<file path="src/rtl/expo_arbiter.sv">
`default_nettype none
// +----------------------------------------------------------------------------+
// | expo_arbiter                                                               |
// | Round-robin front end sharing one a^b engine, with a single-entry result   |
// | cache, trivial-exponent bypass and hung-engine timeout recovery.           |
// | Revision: 1.0                                                              |
// +----------------------------------------------------------------------------+
module expo_arbiter #(
    parameter int NUM_REQ = 4,
    parameter int TIMEOUT = 64,
    parameter int ID_W    = 2
) (
    input  logic                 clk,
    input  logic                 reset,
    input  logic [NUM_REQ-1:0]   req_valid,
    input  logic [8*NUM_REQ-1:0] req_a,
    input  logic [8*NUM_REQ-1:0] req_b,
    output logic [NUM_REQ-1:0]   req_ready,
    output logic                 rsp_valid,
    input  logic                 rsp_ready,
    output logic [ID_W-1:0]      rsp_id,
    output logic [31:0]          rsp_data,
    output logic                 rsp_err,
    output logic                 rsp_cached,
    output logic [7:0]           eng_a,
    output logic [7:0]           eng_b,
    input  logic [31:0]          eng_out,
    input  logic                 eng_ready,
    output logic                 eng_clr_n
);

    localparam int PTR_W = (NUM_REQ > 1) ? $clog2(NUM_REQ) : 1;
    localparam int TMR_W = $clog2(TIMEOUT + 1);

    typedef enum logic [2:0] {
        IDLE   = 3'd0,
        LAUNCH = 3'd1,
        BUSY   = 3'd2,
        CLEAR  = 3'd3,
        RESP   = 3'd4
    } state_t;

    state_t             r_state;
    state_t             w_state_next;

    logic [PTR_W-1:0]   r_rr_ptr;
    logic [TMR_W-1:0]   r_timer;
    logic [7:0]         r_key_a;
    logic [7:0]         r_key_b;
    logic [31:0]        r_key_data;

    logic               w_found;
    logic [PTR_W-1:0]   w_gnt_idx;
    logic [7:0]         w_sel_a;
    logic [7:0]         w_sel_b;
    logic               w_trivial;
    logic               w_hit;
    logic               w_timeout;
    logic               w_grant;
    logic               w_launch;
    logic               w_done;

    // First pending requester at or after the round-robin pointer.
    always_comb begin
        w_found   = 1'b0;
        w_gnt_idx = '0;
        for (int k = 0; k < NUM_REQ; k++) begin
            if (!w_found && req_valid[(int'(r_rr_ptr) + k) % NUM_REQ]) begin
                w_found   = 1'b1;
                w_gnt_idx = PTR_W'((int'(r_rr_ptr) + k) % NUM_REQ);
            end
        end
    end

    assign w_sel_a   = req_a[8*w_gnt_idx +: 8];
    assign w_sel_b   = req_b[8*w_gnt_idx +: 8];
    assign w_trivial = (w_sel_b == 8'd0);
    assign w_hit     = ({w_sel_a, w_sel_b} == {r_key_a, r_key_b});
    assign w_timeout = (r_timer == TMR_W'(TIMEOUT - 1));

    always_ff @(posedge clk or posedge reset) begin
        if (reset) begin
            r_state <= IDLE;
        end else begin
            r_state <= w_state_next;
        end
    end

    always_comb begin
        w_state_next = r_state;
        w_grant      = 1'b0;
        w_launch     = 1'b0;
        w_done       = 1'b0;
        req_ready    = '0;
        case (r_state)
            IDLE: begin
                if (w_found && !reset) begin
                    w_grant              = 1'b1;
                    req_ready[w_gnt_idx] = 1'b1;
                    if (w_trivial || w_hit) begin
                        w_state_next = RESP;
                    end else begin
                        w_launch     = 1'b1;
                        w_state_next = LAUNCH;
                    end
                end
            end
            LAUNCH: begin
                if (!eng_ready) begin
                    w_state_next = BUSY;
                end else if (w_timeout) begin
                    w_state_next = CLEAR;
                end
            end
            BUSY: begin
                if (eng_ready) begin
                    w_done       = 1'b1;
                    w_state_next = RESP;
                end else if (w_timeout) begin
                    w_state_next = CLEAR;
                end
            end
            CLEAR: begin
                w_state_next = RESP;
            end
            RESP: begin
                if (rsp_ready) begin
                    w_state_next = IDLE;
                end
            end
            default: begin
                w_state_next = IDLE;
            end
        endcase
    end

    assign rsp_valid = (r_state == RESP);
    assign eng_clr_n = (r_state != CLEAR);

    always_ff @(posedge clk or posedge reset) begin
        if (reset) begin
            r_rr_ptr   <= '0;
            r_timer    <= '0;
            r_key_a    <= 8'd0;
            r_key_b    <= 8'd0;
            r_key_data <= 32'd1;
            rsp_id     <= '0;
            rsp_data   <= 32'd0;
            rsp_err    <= 1'b0;
            rsp_cached <= 1'b0;
            eng_a      <= 8'd0;
            eng_b      <= 8'd0;
        end else begin
            if (w_grant) begin
                r_rr_ptr   <= PTR_W'((int'(w_gnt_idx) + 1) % NUM_REQ);
                rsp_id     <= ID_W'(w_gnt_idx);
                rsp_err    <= 1'b0;
                rsp_cached <= w_trivial || w_hit;
                rsp_data   <= w_trivial ? 32'd1 : r_key_data;
            end
            if (w_launch) begin
                eng_a   <= w_sel_a;
                eng_b   <= w_sel_b;
                r_timer <= '0;
            end else if (r_state == LAUNCH || r_state == BUSY) begin
                r_timer <= r_timer + 1'b1;
            end
            if (w_done) begin
                rsp_data   <= eng_out;
                r_key_a    <= eng_a;
                r_key_b    <= eng_b;
                r_key_data <= eng_out;
            end
            // A cleared engine holds pair {0,0}; 0^0 is taken as 1.
            if (r_state == CLEAR) begin
                eng_a      <= 8'd0;
                eng_b      <= 8'd0;
                r_key_a    <= 8'd0;
                r_key_b    <= 8'd0;
                r_key_data <= 32'd1;
                rsp_err    <= 1'b1;
                rsp_data   <= 32'd0;
            end
        end
    end

endmodule
`default_nettype wire

</file>
<file path="config.mk">
export PLATFORM = asap7
export DESIGN_NAME = expo_arbiter
export DESIGN_NICKNAME = d
export VERILOG_FILES = /design/src/rtl/expo_arbiter.sv
export SDC_FILE = /design/constraint.sdc
export NUM_CORES = 1
export LEC_CHECK = 0
export ABC_AREA = 1
export BUFFER_PORTS_ARGS = -buffer_cell BUFx3_ASAP7_75t_R
export CAP_MARGIN = 15
export CORE_ASPECT_RATIO = 1.2
export CORE_MARGIN = 1
export CORE_UTILIZATION = 30
export CORNER = TC
export CTS_BUF_LIST = BUFx4_ASAP7_75t_R
export CTS_CLUSTER_DIAMETER = 30
export DETAILED_ROUTE_END_ITERATION = 10
export PLACE_DENSITY = 0.49
export SETUP_SLACK_MARGIN = 40.0
export SLEW_MARGIN = 15
export SYNTH_ARGS = -nofsm -noshare
export SYNTH_HDL_FRONTEND = slang
export SYNTH_SLANG_ARGS = --single-unit
</file>
<file path="constraint.sdc">
# times in ps, capacitances in fF
create_clock -name clk -period 1825 [get_ports clk]
set_input_delay 547.5 -clock clk [delete_from_list [all_inputs] [get_ports clk]]
set_output_delay 547.5 -clock clk [all_outputs]
set_load 2 [all_outputs]
</file>
<file path="asap7_excerpts/config.mk">
# Some lines of asap7/config.mk
# The design's config.mk overrides what is set with ?=.
export DONT_USE_CELLS          = *x1p*_ASAP7* *xp*_ASAP7*
export DONT_USE_CELLS          += SDF* ICG*
export IO_PLACER_H             ?= M4
export IO_PLACER_V             ?= M5
export PLACE_DENSITY ?= 0.60
export MIN_ROUTING_LAYER       ?= M2
export MIN_CLK_ROUTING_LAYER   ?= M4
export MAX_ROUTING_LAYER       ?= M7
</file>
<file path="asap7_excerpts/tech.lef">
# Some lines of asap7/lef/asap7_tech_1x_201209.lef
LAYER M1
  TYPE ROUTING ;
  DIRECTION VERTICAL ;
  PITCH 0.036 ;
  WIDTH 0.018 ;
END M1
LAYER M2
  TYPE ROUTING ;
  DIRECTION HORIZONTAL ;
  WIDTH 0.018 ;
  PITCH 0.045 0.036 ;
END M2
LAYER M3
  TYPE ROUTING ;
  DIRECTION VERTICAL ;
  PITCH 0.036 ;
  WIDTH 0.018 ;
END M3
LAYER M4
  TYPE ROUTING ;
  DIRECTION HORIZONTAL ;
  PITCH 0.048 ;
  WIDTH 0.024 ;
END M4
LAYER M5
  TYPE ROUTING ;
  DIRECTION VERTICAL ;
  PITCH 0.048 ;
  WIDTH 0.024 ;
END M5
LAYER M6
  TYPE ROUTING ;
  DIRECTION HORIZONTAL ;
  PITCH 0.064 ;
  WIDTH 0.032 ;
END M6
LAYER M7
  TYPE ROUTING ;
  DIRECTION VERTICAL ;
  PITCH 0.064 ;
  WIDTH 0.032 ;
  TYPE ROUTING ;
  DIRECTION VERTICAL ;
END M7
# Some lines of asap7/lef/asap7sc7p5t_28_R_1x_220121a.lef
SITE asap7sc7p5t
  CLASS CORE ;
  SIZE 0.054 BY 0.270 ;
END asap7sc7p5t
</file>
<file path="asap7_excerpts/setRC.tcl">
# Some lines of asap7/setRC.tcl
# Resistance in kohm and capacitance in fF, per um of wire. Final timing uses extracted values instead.
set_layer_rc -layer M2 -resistance 4.62311E-02 -capacitance 1.84542E-01
set_layer_rc -layer M3 -resistance 3.63251E-02 -capacitance 1.53955E-01
set_layer_rc -layer M4 -resistance 2.03083E-02 -capacitance 1.89434E-01
set_layer_rc -layer M5 -resistance 1.93005E-02 -capacitance 1.71593E-01
set_layer_rc -layer M6 -resistance 1.18619E-02 -capacitance 1.76146E-01
set_layer_rc -layer M7 -resistance 1.25311E-02 -capacitance 1.47030E-01
set_wire_rc -signal -resistance 3.23151E-02 -capacitance 1.73323E-01
set_wire_rc -clock -resistance 5.13971E-02 -capacitance 1.44549E-01
</file>
<file path="asap7_excerpts/cells.lib">
/* An excerpt, not the whole library; the values are those that the flow read. Cells: for some kinds
   of gate, the type with the most total area after synthesis of the first run. It also covers part
   of the worst setup path after layout of the first run. Some of that path's arcs have their delay
   table, with only the index points near the path's slews and loads. Of an arc's conditions, only
   those that set its delay on the path are kept. Further tables are examples, with their first few
   index points only. Units and nominal conditions, the same in each file, are given once.
   Everything else is left out. */
/* asap7/lib/NLDM/asap7sc7p5t_AO_RVT_TT_nldm_211120.lib.gz */
library (asap7sc7p5t_AO_RVT_TT_nldm_211120) {
  delay_model : table_lookup;
  capacitive_load_unit (1,ff);
  leakage_power_unit : "1pW";
  time_unit : "1ps";
  voltage_unit : "1V";
  nom_temperature : 25;
  nom_voltage : 0.7;
  operating_conditions (PVT_0P7V_25C) {
    process : 1;
    temperature : 25;
    voltage : 0.7;
  }
  power_lut_template (power_template_7x7_x1) {
    variable_1 : input_transition_time;
    variable_2 : total_output_net_capacitance;
  }
  cell (AOI21x1_ASAP7_75t_R) {
    area : 0.11664;
    leakage_power () {
      value : 126.959;
    }
    pin (Y) {
      direction : output;
      function : "(!A1 * !B) + (!A2 * !B)";
      internal_power () {
        related_pin : "B";
        when : "(!A1 * !A2)";
        rise_power (power_template_7x7_x1) {
          index_1 ("5, 10");
          index_2 ("0.36, 0.72, 1.44");
          values ( \
            "0.253657, 0.257604, 0.26242", \
            "0.247912, 0.252821, 0.257262" \
          );
        }
      }
    }
    pin (A1) {
      direction : input;
      capacitance : 1.11252;
    }
    pin (A2) {
      direction : input;
      capacitance : 0.963289;
    }
    pin (B) {
      direction : input;
      capacitance : 1.13437;
    }
  }
}
/* asap7/lib/NLDM/asap7sc7p5t_INVBUF_RVT_TT_nldm_220122.lib.gz */
library (asap7sc7p5t_INVBUF_RVT_TT_nldm_211120) {
  lu_table_template (delay_template_7x7_x1) {
    variable_1 : input_net_transition;
    variable_2 : total_output_net_capacitance;
  }
  cell (BUFx3_ASAP7_75t_R) {
    area : 0.08748;
    pin (Y) {
      direction : output;
      function : "A";
      timing () {
        related_pin : "A";
        timing_sense : positive_unate;
        timing_type : combinational;
        cell_fall (delay_template_7x7_x1) {
          index_1 ("5, 10, 20");
          index_2 ("1.44, 2.88, 5.76");
          values ( \
            "16.6395, 18.8667, 22.6254", \
            "18.3329, 20.5664, 24.3236", \
            "22.0225, 24.2364, 27.9728" \
          );
        }
      }
    }
    pin (A) {
      direction : input;
      capacitance : 0.62959;
    }
  }
  cell (INVx1_ASAP7_75t_R) {
    area : 0.04374;
    leakage_power () {
      value : 51.1588;
    }
    pin (Y) {
      direction : output;
      function : "!A";
    }
    pin (A) {
      direction : input;
      capacitance : 0.619928;
    }
  }
  cell (INVx3_ASAP7_75t_R) {
    area : 0.0729;
    pin (Y) {
      direction : output;
      function : "!A";
      timing () {
        related_pin : "A";
        timing_sense : negative_unate;
        timing_type : combinational;
        cell_rise (delay_template_7x7_x1) {
          index_1 ("5, 10");
          index_2 ("23.04, 46.08, 92.16");
          values ( \
            "34.3457, 64.7798, 125.608", \
            "36.239, 66.6244, 127.381" \
          );
        }
      }
    }
    pin (A) {
      direction : input;
      capacitance : 1.76686;
    }
  }
}
/* asap7/lib/NLDM/asap7sc7p5t_OA_RVT_TT_nldm_211120.lib.gz */
library (asap7sc7p5t_OA_RVT_TT_nldm_211120) {
  lu_table_template (delay_template_7x7_x1) {
    variable_1 : input_net_transition;
    variable_2 : total_output_net_capacitance;
  }
  cell (OA21x2_ASAP7_75t_R) {
    area : 0.10206;
    pin (Y) {
      direction : output;
      function : "(A1 * B) + (A2 * B)";
      timing () {
        related_pin : "B";
        timing_sense : positive_unate;
        timing_type : combinational;
        when : "(A1 * !A2)";
        cell_rise (delay_template_7x7_x1) {
          index_1 ("160, 320");
          index_2 ("1.44, 2.88");
          values ( \
            "43.9124, 47.909", \
            "55.1543, 59.5648" \
          );
        }
      }
    }
    pin (A1) {
      direction : input;
      capacitance : 0.554684;
    }
    pin (A2) {
      direction : input;
      capacitance : 0.584891;
    }
    pin (B) {
      direction : input;
      capacitance : 0.572654;
    }
  }
  cell (OAI21x1_ASAP7_75t_R) {
    area : 0.11664;
    leakage_power () {
      value : 140.085;
    }
    pin (Y) {
      direction : output;
      function : "(!A1 * !A2) + (!B)";
    }
    pin (A1) {
      direction : input;
      capacitance : 1.1124;
    }
    pin (A2) {
      direction : input;
      capacitance : 0.952497;
    }
    pin (B) {
      direction : input;
      capacitance : 1.25069;
    }
  }
}
/* asap7/lib/NLDM/asap7sc7p5t_SEQ_RVT_TT_nldm_220123.lib */
library (asap7sc7p5t_SEQ_RVT_TT_nldm_220123) {
  power_lut_template (passive_power_template_7x1) {
    variable_1 : input_transition_time;
  }
  cell (DFFASRHQNx1_ASAP7_75t_R) {
    area : 0.37908;
    leakage_power () {
      value : 288.555;
    }
    pin (QN) {
      direction : output;
      function : "IQN";
    }
    pin (CLK) {
      direction : input;
      capacitance : 0.462899;
      internal_power () {
        when : "(!D * !RESETN * !SETN * !QN)";
        rise_power (passive_power_template_7x1) {
          index_1 ("5, 10");
          values ( \
            "0.267014, 0.264108" \
          );
        }
      }
    }
    pin (D) {
      direction : input;
      capacitance : 0.561679;
    }
    pin (RESETN) {
      direction : input;
      capacitance : 0.73979;
    }
    pin (SETN) {
      direction : input;
      capacitance : 1.07945;
    }
    ff (IQN,IQNN) {
      clear : "!SETN";
      clocked_on : "CLK";
      next_state : "!D";
      preset : "!RESETN";
    }
  }
}
/* asap7/lib/NLDM/asap7sc7p5t_SIMPLE_RVT_TT_nldm_211120.lib.gz */
library (asap7sc7p5t_SIMPLE_RVT_TT_nldm_211120) {
  lu_table_template (delay_template_7x7_x1) {
    variable_1 : input_net_transition;
    variable_2 : total_output_net_capacitance;
  }
  cell (NOR2x1_ASAP7_75t_R) {
    area : 0.08748;
    leakage_power () {
      value : 82.0628;
    }
    pin (Y) {
      direction : output;
      function : "(!A * !B)";
      timing () {
        related_pin : "B";
        timing_sense : negative_unate;
        timing_type : combinational;
        cell_rise (delay_template_7x7_x1) {
          index_1 ("80, 160");
          index_2 ("2.88, 5.76");
          values ( \
            "36.3008, 51.8688", \
            "47.4124, 68.0857" \
          );
        }
      }
    }
    pin (A) {
      direction : input;
      capacitance : 1.00136;
    }
    pin (B) {
      direction : input;
      capacitance : 1.01718;
    }
  }
}
</file>
# The excerpt's cells in the synthesized netlist of the first run
# synth_cell_usage
lib_cell	n	total_area_um2
DFFASRHQNx1	112	42.457
AOI21x1	136	15.863
NOR2x1	144	12.597
OAI21x1	95	11.081
INVx1	165	7.217
OA21x2	24	2.449
BUFx3	6	0.525
other types (21)	272	28.606
all cells	954	120.795

# Slew, load and delay along the final worst setup path of the first run
# With extracted wires. A load is pins plus wire; the timer also models wire resistance, so a delay can differ from the table's value at that load.
# layout_launch
path_type	input to output
input_arrival_ps	547.5
# layout_path_arcs
lib_cell	pins	edge_in_out	wire_delay_in_ps	input_slew_ps	load_cap_fF	cell_delay_ps
BUFx3	A -> Y	fall -> fall	0.1	0.4	1.81	15.6
INVx3	A -> Y	fall -> rise	0.1	9.0	51.45	58.0
OA21x2	B -> Y	rise -> rise	27.4	188.7	2.49	48.8
AND2x2	B -> Y	rise -> rise	0.2	20.1	28.28	76.1
INVx1	A -> Y	rise -> fall	2.4	137.9	7.29	65.8
NOR2x1	B -> Y	fall -> rise	0.8	81.5	4.35	44.3
AND2x2	B -> Y	rise -> rise	0.7	59.4	0.74	30.7
BUFx3	A -> Y	rise -> rise	0.1	12.6	2.10	19.0
# layout_capture
arrival_ps	937.8
required_time_ps	1277.5
slack_ps	339.7

==> impl_metrics.prom, run 1 <==
# TYPE chip_impl_metric gauge
chip_impl_metric{name="synth.cell_area",unit="sq um"} 121
chip_impl_metric{name="vdd.ir_drop.worst",unit="mV"} 1.79
chip_impl_metric{name="place.detailed.instances",unit=""} 1326
chip_impl_metric{name="die_h",unit="microns"} 24.0
chip_impl_metric{name="detail_route.iter0.violations",unit=""} 137
chip_impl_metric{name="layout.nets",unit=""} 1279
chip_impl_metric{name="synth_area_per_cell",unit="sq um"} 0.127
chip_impl_metric{name="routed-via-count",unit=""} 9064
chip_impl_metric{name="setup-violations-final",unit=""} 0
chip_impl_info{name="launching_element_type_of_the_critical_path",value="input port"} 1
chip_impl_metric{name="clk_pin_slew",unit="ps"} 32
chip_impl_metric{name="synthesis.instances",unit=""} 954
chip_impl_info{name="setup_repair_after_global_routing_missed_its_margin",value="false"} 1
chip_impl_metric{name="setup_tns",unit="ps"} 0
chip_impl_metric{name="totalWireLength",unit="microns"} 3060
chip_impl_metric{name="cts_setup_buffers",unit=""} 0
chip_impl_metric{name="number_of_register_bits_inferred_by_synthesis",unit=""} 112
chip_impl_metric{name="vias_per_cell",unit=""} 6.75
chip_impl_metric{name="utilization",unit="%"} 35.4
chip_impl_metric{name="design_power_total",unit="mW"} 0.618
chip_impl_metric{name="place.detailed.hpwl",unit="microns"} 2160
chip_impl_metric{name="power_density_of_the_placed_cells",unit="nW/um^2"} 4380
chip_impl_metric{name="slew-limit-headroom",unit="%"} 4.90
chip_impl_metric{name="layout_overhead_on_the_synthesized_area",unit="%"} 16.9
chip_impl_metric{name="finalCritPeriodShare",unit="%"} 81.4
chip_impl_metric{name="final-instance-count-excl-fill",unit=""} 1342
chip_impl_metric{name="required",unit="ps"} 1278
chip_impl_metric{name="routed_antenna_nets",unit=""} 0
chip_impl_metric{name="yosysUniqueCellTypes",unit=""} 28
chip_impl_metric{name="async_flop_share",unit="%"} 100
chip_impl_metric{name="timing.hold.worst_path_depth",unit=""} 1
chip_impl_metric{name="gp_routability_congestion",unit=""} 0.542
chip_impl_info{name="timing.hold.worst.class",value="flop to flop"} 1
chip_impl_info{name="synthMostInstantiatedCell",value="INVx1_ASAP7_75t_R"} 1
chip_impl_metric{name="rows",unit=""} 81
chip_impl_info{name="most_frequent_cells_after_synthesis",value="165 x INVx1_ASAP7_75t_R, 144 x NOR2x1_ASAP7_75t_R, 136 x AOI21x1_ASAP7_75t_R"} 1
chip_impl_metric{name="worstPathArrival",unit="ps"} 938
chip_impl_metric{name="wire_length_of_the_first_global_routing_pass",unit="microns"} 4710
chip_impl_metric{name="antenna_cells_inserted",unit=""} 0
chip_impl_metric{name="max_root_sink_buffers",unit=""} 2
chip_impl_metric{name="first_global_vias",unit=""} 8343
chip_impl_metric{name="timing.final.crit_period",unit="ps"} 1485
chip_impl_info{name="synth.largest_area_cell",value="DFFASRHQNx1_ASAP7_75t_R"} 1
chip_impl_metric{name="drc",unit=""} 0
chip_impl_metric{name="drt_pass1_iterations",unit=""} 4
chip_impl_info{name="status",value="finished, final reports clean"} 1
chip_impl_metric{name="postCtsHoldBufs",unit=""} 0
chip_impl_metric{name="io_buffer_count",unit=""} 161
chip_impl_metric{name="initial_core_util",unit="%"} 30.3
chip_impl_info{name="critPathKind",value="input port to output port"} 1
chip_impl_metric{name="top_level_ports",unit=""} 162
chip_impl_metric{name="rr_worst_depth",unit=""} 18
chip_impl_metric{name="cts_buffers",unit=""} 9
chip_impl_info{name="yosys_most_used_dff",value="DFFASRHQNx1_ASAP7_75t_R"} 1
chip_impl_metric{name="grt_max_degree",unit=""} 68
chip_impl_metric{name="timing_worst_slew_pin_value",unit="ps"} 304
chip_impl_metric{name="detail_route.wl_per_cell",unit="microns"} 2.28
chip_impl_metric{name="fp.dieArea",unit="sq um"} 487
chip_impl_metric{name="timing.final.hold_violations",unit=""} 0
chip_impl_metric{name="grtUsageTotal",unit="%"} 7.68
chip_impl_metric{name="synth-seq-area-share",unit="%"} 35.1
chip_impl_metric{name="power_leakage",unit="nW"} 94.6
chip_impl_metric{name="core_area",unit="sq um"} 399
chip_impl_info{name="ctsRootBufferMaster",value="BUFx4_ASAP7_75t_R"} 1
chip_impl_metric{name="clk-insertion-delay-late",unit="ps"} 70
chip_impl_metric{name="grt-ovfl-total",unit=""} 0
chip_impl_metric{name="highest_net_fanout_along_the_worst_path",unit=""} 56
chip_impl_info{name="tritoncts",value="built"} 1
chip_impl_info{name="synth_area_leaders",value="DFFASRHQNx1_ASAP7_75t_R 35%, AOI21x1_ASAP7_75t_R 13%, NOR2x1_ASAP7_75t_R 10%"} 1
chip_impl_metric{name="cts_repair_resize_count",unit=""} 0
chip_impl_metric{name="fmax",unit="MHz"} 673
chip_impl_info{name="nature_of_the_critical_path_endpoint",value="output port"} 1
chip_impl_metric{name="fin_skew",unit="ps"} 5.00
chip_impl_metric{name="synth.top_cell.area_share",unit="%"} 35.1
chip_impl_metric{name="drv.max_cap_violation_count",unit=""} 0
chip_impl_metric{name="layout-drive-gt1-share",unit="%"} 19.7
chip_impl_metric{name="ys.warnings.count",unit=""} 1
chip_impl_metric{name="dieWidth",unit="microns"} 20.3
chip_impl_metric{name="cts.sink_count",unit=""} 112
chip_impl_metric{name="h-tree-depth",unit=""} 3
chip_impl_metric{name="drv_slew",unit=""} 0
[worst max-delay path: stages]
cell,delay (ps)
BUFx3_ASAP7_75t_R,16
INVx3_ASAP7_75t_R,58
OA21x2_ASAP7_75t_R,49
AND2x2_ASAP7_75t_R,76
INVx1_ASAP7_75t_R,66
NOR2x1_ASAP7_75t_R,44
AND2x2_ASAP7_75t_R,31
BUFx3_ASAP7_75t_R,19
[where the power goes]
| group | total [mW] | internal, mW | leakage (nW) | switching (mW) |
|---|---|---|---|---|
| registers | 0.124 | 0.103 | 17.6 | 0.0209 |
| logic | 0.456 | 0.157 | 75.2 | 0.300 |
| clock network | 0.0373 | 0.0122 | 1.77 | 0.0252 |
| total | 0.618 | 0.272 | 94.6 | 0.346 |
[routing by layer]
metal	track usage, %	routed length (microns)
M2	18.0	1270
M3	15.2	1470
M4	2.63	250
M5	1.73	67
M6	0	0
M7	0	0
[path summary, 6_finish.rpt]
kind,start,endpoint,slack [ps]
min in group asynchronous,reset,rsp_cached,502
max in group asynchronous,reset,r_key_data[0],1123
worst min register to register,eng_b[6],eng_b[6],54
worst max-delay path,reset,req_ready[1],340
worst max register to register,r_rr_ptr[0],eng_a[0],962
worst min-delay path,eng_b[6],eng_b[6],54
[registers in the layout, summed over array words and instances, names as in the netlist, 3 cells and up]
| signal | count |
|---|---|
| r_timer | 7 |
| r_key_b | 8 |
| r_key_a | 8 |
| rsp_data | 32 |
| r_key_data | 32 |
| r_state | 3 |
| eng_b | 8 |
| eng_a | 8 |
[logic make-up (layout without fill, tap and decap cells)]
kind of cell / after synthesis / count (layout) / share of synthesized area [%]
DFF: 112 / 112 / 35.1
AOI/OAI and AO/OA: 334 / 334 / 32.8
and+or+nand+nor: 260 / 260 / 20.1
buffers and inverters: 241 / 356 / 11.1
xor gates and xnor gates: 6 / 6 / 0.809
other: 1 / 112 / 0.0362
[stage by stage]
step	area [sq um]	setup slack (ps)	hold WS (ps)
after floorplan	126	153	54.9
after global placement	139	351	56.6
after detailed placement	140	349	56.7
after CTS	141	349	55.1
after global routing	141	327	56.5
final	141	340	54.3
[final cells by class]
class	instances	area (sq um)
clock buffer	11	1.12
multi-input combinational	600	64.9
tap	162	4.72
sequential	112	42.5
timing repair buffer	172	15.3
inverter	168	7.46
fill	2046	258
tie	112	4.90
clock inverter	5	0.408
[cell usage in the layout, fill, tap and decap left out]
cell type                synthesis  layout
AO21x2_ASAP7_75t_R               0       1
OAI21x1_ASAP7_75t_R             95      95
OAI22x1_ASAP7_75t_R             41      41
NOR3x1_ASAP7_75t_R               2       2
AND2x2_ASAP7_75t_R               8       8
INVx5_ASAP7_75t_R                1       2
BUFx4_ASAP7_75t_R                0      11
DFFASRHQNx1_ASAP7_75t_R        112     112
INVx3_ASAP7_75t_R                0       2
OA21x2_ASAP7_75t_R              24      24
AND3x1_ASAP7_75t_R              27      27
XNOR2x1_ASAP7_75t_R              1       1
XOR2x2_ASAP7_75t_R               2       2
AOI21x1_ASAP7_75t_R            136     136
NAND3x1_ASAP7_75t_R             16      16
BUFx6f_ASAP7_75t_R               7       4
AO221x1_ASAP7_75t_R              1       1
INVx6_ASAP7_75t_R                0       1
BUFx3_ASAP7_75t_R                6     168
NAND2x2_ASAP7_75t_R              3       3
OR4x1_ASAP7_75t_R                5       5
INVx1_ASAP7_75t_R              165     164
NAND2x1_ASAP7_75t_R             54      54
TIEHIx1_ASAP7_75t_R              1     112
AO21x1_ASAP7_75t_R               9       8
NOR2x1_ASAP7_75t_R             144     144
XNOR2x2_ASAP7_75t_R              3       3
INVx2_ASAP7_75t_R                2       4
OR3x1_ASAP7_75t_R                1       1
AO32x1_ASAP7_75t_R              28      28
No activity file was read; power rests on OpenSTA's default activity.
==> inputs of run 2 (changes only) <==
- clock period: 1825 -> 1480 ps (I/O delays scaled with it)
==> impl_metrics.prom, run 2 (synthesis results as in run 1) <==
# TYPE chip_impl_metric gauge
chip_impl_metric{name="vias_per_cell",unit=""} 6.63
chip_impl_info{name="worst_hold_startpoint",value="eng_b[3]"} 1
chip_impl_metric{name="gp_routability_congestion",unit=""} 0.534
chip_impl_info{name="failed_checks",value="max-slew violations"} 1
chip_impl_info{name="nature_of_the_critical_path_endpoint",value="output port"} 1
chip_impl_metric{name="fill_cells",unit=""} 2050
chip_impl_info{name="rr_endpoint",value="eng_a[5]"} 1
chip_impl_info{name="timing.hold.worst.class",value="flop to flop"} 1
chip_impl_info{name="crit_path_frequent_cell",value="NOR2x1_ASAP7_75t_R"} 1
chip_impl_metric{name="critical_path.max_stage_delay",unit="ps"} 75
chip_impl_metric{name="antenna_cells_inserted",unit=""} 0
chip_impl_metric{name="grtUsageTotal",unit="%"} 7.60
chip_impl_metric{name="place.detailed.hpwl",unit="microns"} 2150
chip_impl_metric{name="routed_antenna_nets",unit=""} 0
chip_impl_metric{name="final.setup.worst_slack",unit="ps"} 223
chip_impl_info{name="status",value="finished with violations"} 1
chip_impl_info{name="critPathKind",value="input port to output port"} 1
chip_impl_metric{name="drt_pass1_iterations",unit=""} 4
chip_impl_metric{name="regToRegSetupSlack",unit="ps"} 665
chip_impl_metric{name="timing.hold.worst_path_depth",unit=""} 1
chip_impl_info{name="ctsRootBufferMaster",value="BUFx4_ASAP7_75t_R"} 1
chip_impl_metric{name="preCtsSetupSlack",unit="ps"} 219
chip_impl_info{name="min_delay_worst_endpoint",value="eng_b[3]"} 1
chip_impl_metric{name="top_level_ports",unit=""} 162
chip_impl_metric{name="fp.dieArea",unit="sq um"} 487
chip_impl_info{name="tritoncts",value="built"} 1
chip_impl_metric{name="drv.max_cap_violation_count",unit=""} 0
chip_impl_metric{name="vdd.ir_drop.worst",unit="mV"} 2.30
chip_impl_metric{name="initial_core_util",unit="%"} 30.3
chip_impl_metric{name="dieWidth",unit="microns"} 20.3
chip_impl_metric{name="fin_skew",unit="ps"} 7.64
chip_impl_info{name="biggestRegsByFlops",value="r_key_data (32), rsp_data (32)"} 1
chip_impl_metric{name="setup-violations-final",unit=""} 0
chip_impl_info{name="critical-path-top-delay-family",value="simple AND/OR/NAND/NOR gates"} 1
chip_impl_metric{name="rr_worst_depth",unit=""} 17
chip_impl_metric{name="die_h",unit="microns"} 24.0
chip_impl_metric{name="timing.critical_path.depth",unit=""} 11
chip_impl_metric{name="setup_tns",unit="ps"} 0
chip_impl_metric{name="grt-ovfl-total",unit=""} 0
chip_impl_metric{name="timing.final.hold_violations",unit=""} 0
chip_impl_metric{name="clk_pin_slew",unit="ps"} 33
chip_impl_metric{name="power_density_of_the_placed_cells",unit="nW/um^2"} 5380
chip_impl_metric{name="power_leakage",unit="nW"} 95.4
chip_impl_metric{name="crit_buf_inv",unit=""} 4
chip_impl_metric{name="rows",unit=""} 81
chip_impl_metric{name="layout.nets",unit=""} 1282
chip_impl_metric{name="core_area",unit="sq um"} 399
chip_impl_metric{name="detail_route.iter0.violations",unit=""} 145
chip_impl_metric{name="highest_net_fanout_along_the_worst_path",unit=""} 21
chip_impl_metric{name="design_power_total",unit="mW"} 0.763
chip_impl_info{name="crit_slowest_cell",value="AND2x2_ASAP7_75t_R"} 1
chip_impl_metric{name="timing.final.crit_period",unit="ps"} 1257
chip_impl_metric{name="utilization",unit="%"} 35.5
chip_impl_metric{name="max_root_sink_buffers",unit=""} 2
chip_impl_metric{name="clk-insertion-delay-late",unit="ps"} 72
chip_impl_metric{name="layout_overhead_on_the_synthesized_area",unit="%"} 17.4
chip_impl_info{name="launching_element_type_of_the_critical_path",value="input port"} 1
chip_impl_metric{name="cts_repair_resize_count",unit=""} 0
chip_impl_metric{name="drv_slew",unit=""} 28
chip_impl_metric{name="timing_worst_slew_pin_value",unit="ps"} 338
chip_impl_metric{name="fmax",unit="MHz"} 796
chip_impl_info{name="layout.cells.most_common",value="BUFx3_ASAP7_75t_R"} 1
chip_impl_info{name="r2r_start",value="r_rr_ptr[0]"} 1
chip_impl_info{name="crit_chain",value="BUFx3, INVx1, NOR2x1, NOR2x1, NAND2x2, OA21x2, AND2x2, INVx1, NOR2x1, AND2x2, BUFx3"} 1
chip_impl_metric{name="postCtsHoldBufs",unit=""} 0
chip_impl_metric{name="layout-drive-gt1-share",unit="%"} 19.9
chip_impl_metric{name="cts_buffers",unit=""} 9
chip_impl_metric{name="slew-limit-headroom",unit="%"} -5.55
chip_impl_metric{name="grt_max_degree",unit=""} 113
chip_impl_metric{name="cts_setup_buffers",unit=""} 0
chip_impl_metric{name="finalCritPeriodShare",unit="%"} 84.9
chip_impl_metric{name="detail_route.wl_per_cell",unit="microns"} 2.25
chip_impl_metric{name="required",unit="ps"} 1036
chip_impl_info{name="setup_repair_after_global_routing_missed_its_margin",value="false"} 1
chip_impl_metric{name="h-tree-depth",unit=""} 3
chip_impl_metric{name="totalWireLength",unit="microns"} 3030
chip_impl_metric{name="cts.sink_count",unit=""} 112
chip_impl_metric{name="wire_length_of_the_first_global_routing_pass",unit="microns"} 4690
chip_impl_info{name="layout_common_cells",value="169 x BUFx3_ASAP7_75t_R, 164 x INVx1_ASAP7_75t_R, 144 x NOR2x1_ASAP7_75t_R, 136 x AOI21x1_ASAP7_75t_R"} 1
chip_impl_metric{name="worstPathArrival",unit="ps"} 813
chip_impl_metric{name="routed-via-count",unit=""} 8923
chip_impl_metric{name="first_global_vias",unit=""} 8398
chip_impl_metric{name="drc",unit=""} 0
chip_impl_metric{name="io_buffer_count",unit=""} 161
-- run 2: how the worst max path moves through the flow --
| stage | end | start | slack, ps |
|---|---|---|---|
| 6_report | req_ready[1] | req_valid[3] | 223 |
| 5_1_grt | req_ready[1] | req_valid[2] | 201 |
| 4_1_cts | req_ready[1] | req_valid[3] | 218 |
| 3_5_place_dp | req_ready[1] | req_valid[3] | 219 |
| 3_3_place_gp | req_ready[1] | req_valid[2] | 223 |
| 2_1_floorplan | req_ready[0] | reset | 208 |
-- run 2: final cells by class --
class                           count  area [sq um]  share of cell area [%]
Clock buffer                        9         0.919                   0.648
Clock inverter                      7         0.846                   0.596
Inverter                          168          7.46                    5.26
Multi-Input combinational cell    600          64.9                    45.7
Sequential cell                   112          42.5                    29.9
Tap cell                          162          4.72                    3.33
Tie cell                          112          4.90                    3.45
Timing Repair Buffer              175          15.7                    11.0
-- run 2: through the flow --
| step | instance area, sq um | cells | hold slack, ps |
|---|---|---|---|
| after floorplan | 126 | 1065 | 54.9 |
| after global placement | 140 | 1327 | 56.2 |
| after detailed placement | 140 | 1329 | 56.7 |
| after CTS | 142 | 1345 | 55.0 |
| after global routing | 142 | 1345 | 55.9 |
| final | 142 | 1345 | 54.5 |
-- run 2: power breakdown --
part	switching [mW]	leakage [nW]	internal (mW)	total, mW
logic	0.367	76.0	0.195	0.562
clock network	0.0334	1.90	0.0138	0.0473
registers	0.0258	17.6	0.127	0.153
-- run 2: layer usage --
metal / wire length (microns) / part of all wire [%] / GRT usage (%) / vias up
M5: 75 / 2.5 / 1.73 / 2
M3: 1440 / 48 / 14.9 / 397
M4: 255 / 8.4 / 2.72 / 62
M6: 0 / 0 / 0 / 0
M7: 0 / 0 / 0 / -
M2: 1250 / 41 / 17.9 / 5016
M1: - / - / - / 3446
